[src/rtl/hex_display_scheduler.sv]
// Round-robin time-sharing of the two-digit hex display among four byte requesters.
// Optional HEX_SCHED_FREEZE_EN adds a freeze input that holds the current slot.
module hex_display_scheduler #(
  parameter int DWELL_CYCLES = 50000000,
  parameter int CNT_W        = 26
) (
  input  logic        clk,
  input  logic        reset,
  input  logic [3:0]  req,
  input  logic [31:0] values,
`ifdef HEX_SCHED_FREEZE_EN
  input  logic        freeze,
`endif
  output logic [7:0]  disp_value,
  output logic [1:0]  disp_src,
  output logic        disp_valid,
  output logic [3:0]  grant,
  output logic        slot_start
);

  typedef enum logic {IDLE, SHOW} state_e;

  localparam logic [CNT_W-1:0] LAST_CNT = CNT_W'(DWELL_CYCLES - 1);

  state_e           state_q, state_d;
  logic [CNT_W-1:0] cnt_q, cnt_d;
  logic [1:0]       last_q, last_d;
  logic [3:0]       grant_q, grant_d;
  logic [1:0]       src_q, src_d;
  logic             valid_q, valid_d;
  logic [7:0]       value_q, value_d;
  logic             slot_start_q, slot_start_d;

  logic             frz;
  logic             win_ok;
  logic [1:0]       win_idx;
  logic             expire;
  logic             drop;

`ifdef HEX_SCHED_FREEZE_EN
  assign frz = freeze && (state_q == SHOW);
`else
  assign frz = 1'b0;
`endif

  // Search order starts just after the last winner and ends on it.
  always_comb begin
    win_ok  = 1'b0;
    win_idx = 2'd0;
    for (int k = 1; k <= 4; k++) begin
      if (!win_ok && req[last_q + 2'(k)]) begin
        win_ok  = 1'b1;
        win_idx = last_q + 2'(k);
      end
    end
  end

  assign expire = (cnt_q == LAST_CNT) && !frz;
  assign drop   = !req[src_q];

  always_comb begin
    // NOTE: every always_comb output gets a default first so no path can infer a latch.
    state_d      = state_q;
    cnt_d        = cnt_q;
    last_d       = last_q;
    grant_d      = grant_q;
    src_d        = src_q;
    valid_d      = valid_q;
    value_d      = value_q;
    slot_start_d = 1'b0;

    if (state_q == IDLE || expire || drop) begin
      if (win_ok) begin
        state_d      = SHOW;
        cnt_d        = '0;
        last_d       = win_idx;
        grant_d      = 4'b0001 << win_idx;
        src_d        = win_idx;
        valid_d      = 1'b1;
        value_d      = values[{win_idx, 3'b000} +: 8];
        slot_start_d = 1'b1;
      end else begin
        // disp_value deliberately keeps its last byte when going idle.
        state_d = IDLE;
        cnt_d   = '0;
        grant_d = 4'b0000;
        src_d   = 2'd0;
        valid_d = 1'b0;
      end
    end else if (!frz) begin
      cnt_d   = cnt_q + 1'b1;
      value_d = values[{src_q, 3'b000} +: 8];
    end
  end

  always_ff @(posedge clk) begin
    // NOTE: sequential state uses non-blocking assignments so all flops update together.
    if (reset) begin
      state_q      <= IDLE;
      cnt_q        <= '0;
      last_q       <= 2'd3;
      grant_q      <= 4'b0000;
      src_q        <= 2'd0;
      valid_q      <= 1'b0;
      value_q      <= 8'h00;
      slot_start_q <= 1'b0;
    end else begin
      state_q      <= state_d;
      cnt_q        <= cnt_d;
      last_q       <= last_d;
      grant_q      <= grant_d;
      src_q        <= src_d;
      valid_q      <= valid_d;
      value_q      <= value_d;
      slot_start_q <= slot_start_d;
    end
  end

  assign disp_value = value_q;
  assign disp_src   = src_q;
  assign disp_valid = valid_q;
  assign grant      = grant_q;
  assign slot_start = slot_start_q;

endmodule

[config.mk]
export PLATFORM = asap7
export DESIGN_NAME = hex_display_scheduler
export DESIGN_NICKNAME = d
export VERILOG_FILES = /design/src/rtl/hex_display_scheduler.sv
export SDC_FILE = /design/constraint.sdc
export NUM_CORES = 1
export LEC_CHECK = 0
export ABC_AREA = 1
export BUFFER_PORTS_ARGS = -buffer_cell BUFx2_ASAP7_75t_R
export CORE_MARGIN = 1
export CORE_UTILIZATION = 60
export CORNER = BC
export CTS_BUF_LIST = BUFx8_ASAP7_75t_R
export DETAILED_ROUTE_END_ITERATION = 10
export PLACE_DENSITY_LB_ADDON = 0.05
export REMOVE_ABC_BUFFERS = 1
export SETUP_SLACK_MARGIN = 50.0
export SYNTH_ARGS = -nofsm -noshare
export SYNTH_HDL_FRONTEND = slang
export SYNTH_SLANG_ARGS = --single-unit
[constraint.sdc]
# times in ps, capacitances in fF
create_clock -name clk -period 300 [get_ports clk]
set_clock_uncertainty 5 [all_clocks]
set_input_delay 45 -clock clk [delete_from_list [all_inputs] [get_ports clk]]
set_output_delay 45 -clock clk [all_outputs]
set_load 2 [all_outputs]
==> results_dict.tcl, run 1 <==
set metrics [dict create \
    tns_ps 0 \
    n_antenna_cell 0 \
    cts_root_buf "BUFx8" \
    ys_types 31 \
    m4WireLength_um 94 \
    drv_cap 0 \
    synth_area_leader_cell "DFFHQNx1" \
    num_rows 33 \
    netlist_instances 449 \
    drive_above_1_share 0.282 \
    yosysWarnings 1 \
    core_um2 81.3 \
    crit_type "reg2reg" \
    fmax_mhz 4050 \
    outcome "complete, no violations" \
    r2r_slack_ps 53 \
    layout_common_cells "INVx1 (87), NAND2x1 (71), BUFx2 (54), AOI21x1 (42), DFFHQNx1 (42)" \
    critPathArrivalTime_ps 268 \
    hold_viol 0 \
    design.die.area_um2 125 \
    crit_top_cell "OAI21x1" \
    synth_top_cell_area_share 0.254 \
    setup_viol 0 \
    critPathLaunchType "flop" \
    cp_slowest_cell "DFFHQNx1" \
    synth.avg_cell_area_um2 0.113 \
    cts_max_path_buffers 2 \
    clkTransAtPathRegs_ps 16 \
    detail-route-antenna-nets 0 \
    grt_pass1_vias 3685 \
    crit_buf_inv 3 \
    min_period_ps 247 \
    cts.htree.levels 2 \
    rsz0062_at_grt "true" \
    grt_usage 0.101 \
    numCtsBuffers 5 \
    ys_seq_area_frac 0.254 \
    remaining_drc_errors 0 \
    whs_ps 25.2 \
    drtIter0Drc 83 \
    vdd_drop_max_mv 10.7 \
    p_leak_nw 36.7 \
    io_pins 54 \
    end_kind "flop" \
    powerDensity_mw_per_mm2 32300 \
    final_common_cell "INVx1" \
    routed_via_density 6.60 \
    overflow 0 \
    drt_wl_total_mm 1.07 \
    port_buffers 53 \
    synth_seq_cells 44 \
    vias 3965 \
    wl_per_cell_um 1.78 \
    final_core_util 0.746 \
    clock_sinks 44 \
    dp_hpwl_um 708 \
    dr_wl_m3_um 544 \
    start_util 0.622 \
    min-delay-path-class "in2reg" \
    cts_tree "built" \
    slew_headroom 0.777 \
    crit_chain "BUFx6f -> NAND2x2 -> OAI21x1 -> NOR2x1 -> INVx2 -> NAND2x2 -> NOR3x2 -> NOR3x2 -> BUFx6f -> OAI21x1 -> NAND2x1 -> OAI21x1 -> AOI21x1" \
    die_w_um 11.2 \
    async_flop_share 0 \
    min_period_over_period 0.824 \
    synth_ff_type "DFFHQNx1" \
    critPathMaxStageDelay_ps 41 \
    dr.pass1.iters 3 \
    required_ps 321 \
    fp.dieH_um 11.2 \
    fillCellCount 446 \
    place.gp.congestion 0.532 \
    nNetsFinal 572 \
    multiInputGateArea_um2 32.1 \
    grt_max_degree 27 \
    worst_path_dominant_cell_family "simple AND/OR/NAND/NOR gates" \
    dp_slack_ps 20.7 \
    area.growth.synth_to_final_pct 20.0 \
    syn_area_um2 50.5 \
    m2_length_um 393 \
    grt_first_pass_wirelength_mm 1.65 \
    synth.area.top_cells "DFFHQNx1 (25%), NAND2x1 (13%), AOI21x1 (9.7%)" \
    crit_fanout 6 \
    seqCellArea_um2 12.9 \
    finalWorstSetupSlack_ps 52.8 \
    drv_slew 0 \
    clk_latency_ps 38 \
    worst_slew_pin_slew_ps 71.4 \
]
-- flip-flops by register name, summed over array words and instances (netlist names) --
register	cells
last_q	2
grant	4
cnt_q	26
disp_value	8
disp_valid	1
slot_start	1
disp_src	2
-- where the power goes --
part	internal [mW]	leakage, nW	switching [mW]
Clock	0.0947	1.04	0.0836
Combinational	0.612	28.4	0.836
Sequential	0.300	7.20	0.0329
Total	1.01	36.7	0.953
-- synth_stat cells, types with 2 or more instances --
master,number
INVx1,89
NAND2x1,74
DFFHQNx1,44
AOI21x1,42
OAI21x1,30
AND3x1,25
NOR2x1,23
AO21x1,21
NOR3x1,17
AO32x1,13
BUFx2,12
OA21x2,9
AND2x2,7
NAND3x1,6
NAND2x2,5
NOR2x2,5
AND4x1,4
OR5x1,4
BUFx4f,3
BUFx12f,2
BUFx6f,2
INVx2,2
XNOR2x2,2
-- repair_timing --
item / 4_1_cts / 5_1_grt
gates resized for setup: 6 / 18
endpoints found under the setup margin: 20 / 17
setup buffers: 12 / 22
hold buffers: 0 / 0
gates cloned: 2 / 1
pin swaps: 6 / 14
-- worst paths after layout --
check | cells past startpoint | start | to
worst min register to register | 1 | cnt_q[23] | cnt_q[23]
worst min-delay path | 2 | reset | disp_value[2]
worst max register to register | 13 | last_q[0] | disp_value[7]
worst max-delay path | 13 | last_q[0] | disp_value[7]
-- area by class of cell --
cell class              instances  area share
repair buffers                 96       0.138
flip-flops and latches         44       0.212
clock inverters                 2     0.00288
inverters                      92      0.0687
clock buffers                   6      0.0173
well taps                      66      0.0317
multi-input cells             295       0.530
-- cells by family after synthesis --
logic type                share of synthesized area
and+or+nand+nor                               0.362
AOI/OAI and AO/OA                             0.253
buffers and inverters                         0.121
DFF                                           0.254
xor gates and xnor gates                    0.00981
-- per-layer routing --
| layer | share of wire | vias up | track usage |
|---|---|---|---|
| M4 | 0.088 | 33 | 0.0260 |
| M2 | 0.37 | 2104 | 0.227 |
| M1 | - | 1618 | - |
| M3 | 0.51 | 210 | 0.208 |
| M7 | 0 | - | 0 |
| M6 | 0 | 0 | 0 |
| M5 | 0.032 | 0 | 0.0276 |
-- per-stage QoR --
step	cells	instance area [um2]	power, mW
2_1_floorplan	430	48.5	1.34
3_3_place_gp	556	55.0	1.49
3_5_place_dp	556	55.0	1.50
4_1_cts	578	57.9	1.78
5_1_grt	601	60.7	2.02
6_report	601	60.7	1.96
No activity file was read; power rests on OpenSTA's default activity.
==> run 2: changes to the inputs <==
clock period = 260 ps   (was 300 ps; I/O delays follow)
==> run 2 against run 1 <==
Net effect: first-iteration DRC count shrank 35%; design area grew 6.3%; fmax grew 1.3%; combinational power grew 22%; critical path type unchanged; largest cell class unchanged.
==> results_dict.tcl, run 2 (same netlist as run 1, synthesis figures left out) <==
set metrics [dict create \
    min_period_over_period 0.939 \
    drive_above_1_share 0.341 \
    drv_cap 0 \
    rsz0062_at_grt "true" \
    cts_root_buf "BUFx8" \
    slew_headroom 0.794 \
    placed_area_um2 57.0 \
    r2r_slack_ps 16 \
    place.gp.congestion 0.524 \
    numCtsBuffers 5 \
    clk_latency_ps 37 \
    overflow 0 \
    end_kind "flop" \
    min_period_ps 244 \
    grt_max_degree 27 \
    required_ps 281 \
    cp_slowest_cell "DFFHQNx1" \
    dp_hpwl_um 758 \
    routed_via_density 6.65 \
    crit_type "reg2reg" \
    p_leak_nw 41.6 \
    drtIter0Drc 54 \
    fp.dieH_um 11.2 \
    critPathArrivalTime_ps 265 \
    outcome "complete, no violations" \
    die_w_um 11.2 \
    grt_pass1_vias 3940 \
    holdPathStages 2 \
    rr_worst_depth 14 \
    crit_chain "BUFx6f -> NAND2x2 -> OAI21x1 -> NOR2x1 -> BUFx3 -> NAND2x2 -> OAI21x1 -> INVx2 -> NAND2x2 -> BUFx6f -> OAI21x1 -> NAND2x1 -> OAI21x1 -> AOI21x1" \
    port_buffers 53 \
    regMostFlops "cnt_q" \
    vias 4146 \
    grt_first_pass_wirelength_mm 1.77 \
    critPathLaunchType "flop" \
    critPathMaxStageDelay_ps 41 \
    powerDensity_mw_per_mm2 36300 \
    crit_top_cell "OAI21x1" \
    dr.pass1.iters 4 \
    worst_path_dominant_cell_family "buffers and inverters" \
    grt_usage 0.109 \
    vdd_drop_max_mv 13.6 \
    m4WireLength_um 125 \
    crit_fanout 6 \
    num_rows 33 \
    min_from "reset" \
    design.die.area_um2 125 \
    m2_length_um 394 \
    clkTransAtPathRegs_ps 14 \
    drt_wl_total_mm 1.13 \
    setup_viol 0 \
    clock_sinks 44 \
    remaining_drc_errors 0 \
    layout_common_cells "INVx1 (83), NAND2x1 (65), BUFx2 (53), DFFHQNx1 (44), AOI21x1 (42)" \
    drv_slew 0 \
    whs_ps 21.4 \
    detail-route-antenna-nets 0 \
    min_to "disp_value[2]" \
    wl_per_cell_um 1.82 \
    final_core_util 0.794 \
    n_antenna_cell 0 \
    min-delay-path-class "in2reg" \
    crit_buf_inv 4 \
    rr_startpoint "last_q[0]" \
    hold_viol 0 \
    core_um2 81.3 \
    largest_reg_flops 26 \
    r2r-end "disp_value[3]" \
    worst_slew_pin_slew_ps 65.8 \
    area.growth.synth_to_final_pct 27.7 \
    final_common_cell "INVx1" \
    cts.htree.levels 2 \
    io_pins 54 \
    dr_wl_m3_um 586 \
    nNetsFinal 594 \
    start_util 0.622 \
    stdcell_area_um2 64.5 \
    cts_tree "built" \
    cts_max_path_buffers 2 \
    fmax_mhz 4100 \
]
-- run 2: layout make-up --
| cell class | count | area, um2 |
|---|---|---|
| inverters | 92 | 4.29 |
| multi-input cells | 294 | 33.1 |
| repair buffers | 119 | 11.2 |
| clock inverters | 2 | 0.175 |
| flip-flops and latches | 44 | 12.8 |
| clock buffers | 6 | 1.05 |
| fillers | 433 | 16.8 |
| well taps | 66 | 1.92 |
-- run 2: where the power goes --
| part | switching [mW] | internal [mW] |
|---|---|---|
| clock | 0.0973 | 0.110 |
| combinational | 1.01 | 0.760 |
| sequential | 0.0211 | 0.344 |
-- run 2: how the worst max path moves through the flow --
| stage | depth (start not counted) | to | startpoint | slack, ps |
|---|---|---|---|---|
| floorplan | 9 | cnt_q[23] | disp_src[0] | -147 |
| global route | 14 | disp_value[5] | last_q[0] | 8 |
| detailed placement | 13 | disp_value[5] | last_q[0] | 0.2 |
| CTS | 14 | disp_value[5] | last_q[0] | 20 |
| global placement | 13 | disp_value[2] | last_q[0] | 5 |
| finish | 14 | disp_value[3] | last_q[0] | 16 |
-- run 2: timing repair --
| action | 4_1_cts | 5_1_grt |
|---|---|---|
| hold buffers | 0 | 0 |
| cloned | 4 | 0 |
| setup buffers | 20 | 16 |
| setup endpoints to repair | 41 | 40 |
| pin swaps | 38 | 33 |
| gates resized for setup | 45 | 23 |
-- run 2: metal layers --
| layer | up-vias | share of wire | track usage |
|---|---|---|---|
| M7 | - | 0 | 0 |
| M6 | 0 | 0 | 0 |
| M5 | 0 | 0.024 | 0.0223 |
| M4 | 30 | 0.11 | 0.0276 |
| M3 | 257 | 0.52 | 0.231 |
| M2 | 2199 | 0.35 | 0.244 |
| M1 | 1660 | - | - |
-- run 2: metrics by stage --
step,power (mW),cells,setup TNS [ps],worst slack (ps)
after global routing,2.41,623,0,7.95
after detailed placement,1.85,575,0,0.233
after CTS,2.30,607,0,20.4
after global placement,1.84,575,0,5.23
final,2.34,623,0,15.9
after floorplan,1.55,430,-4450,-147
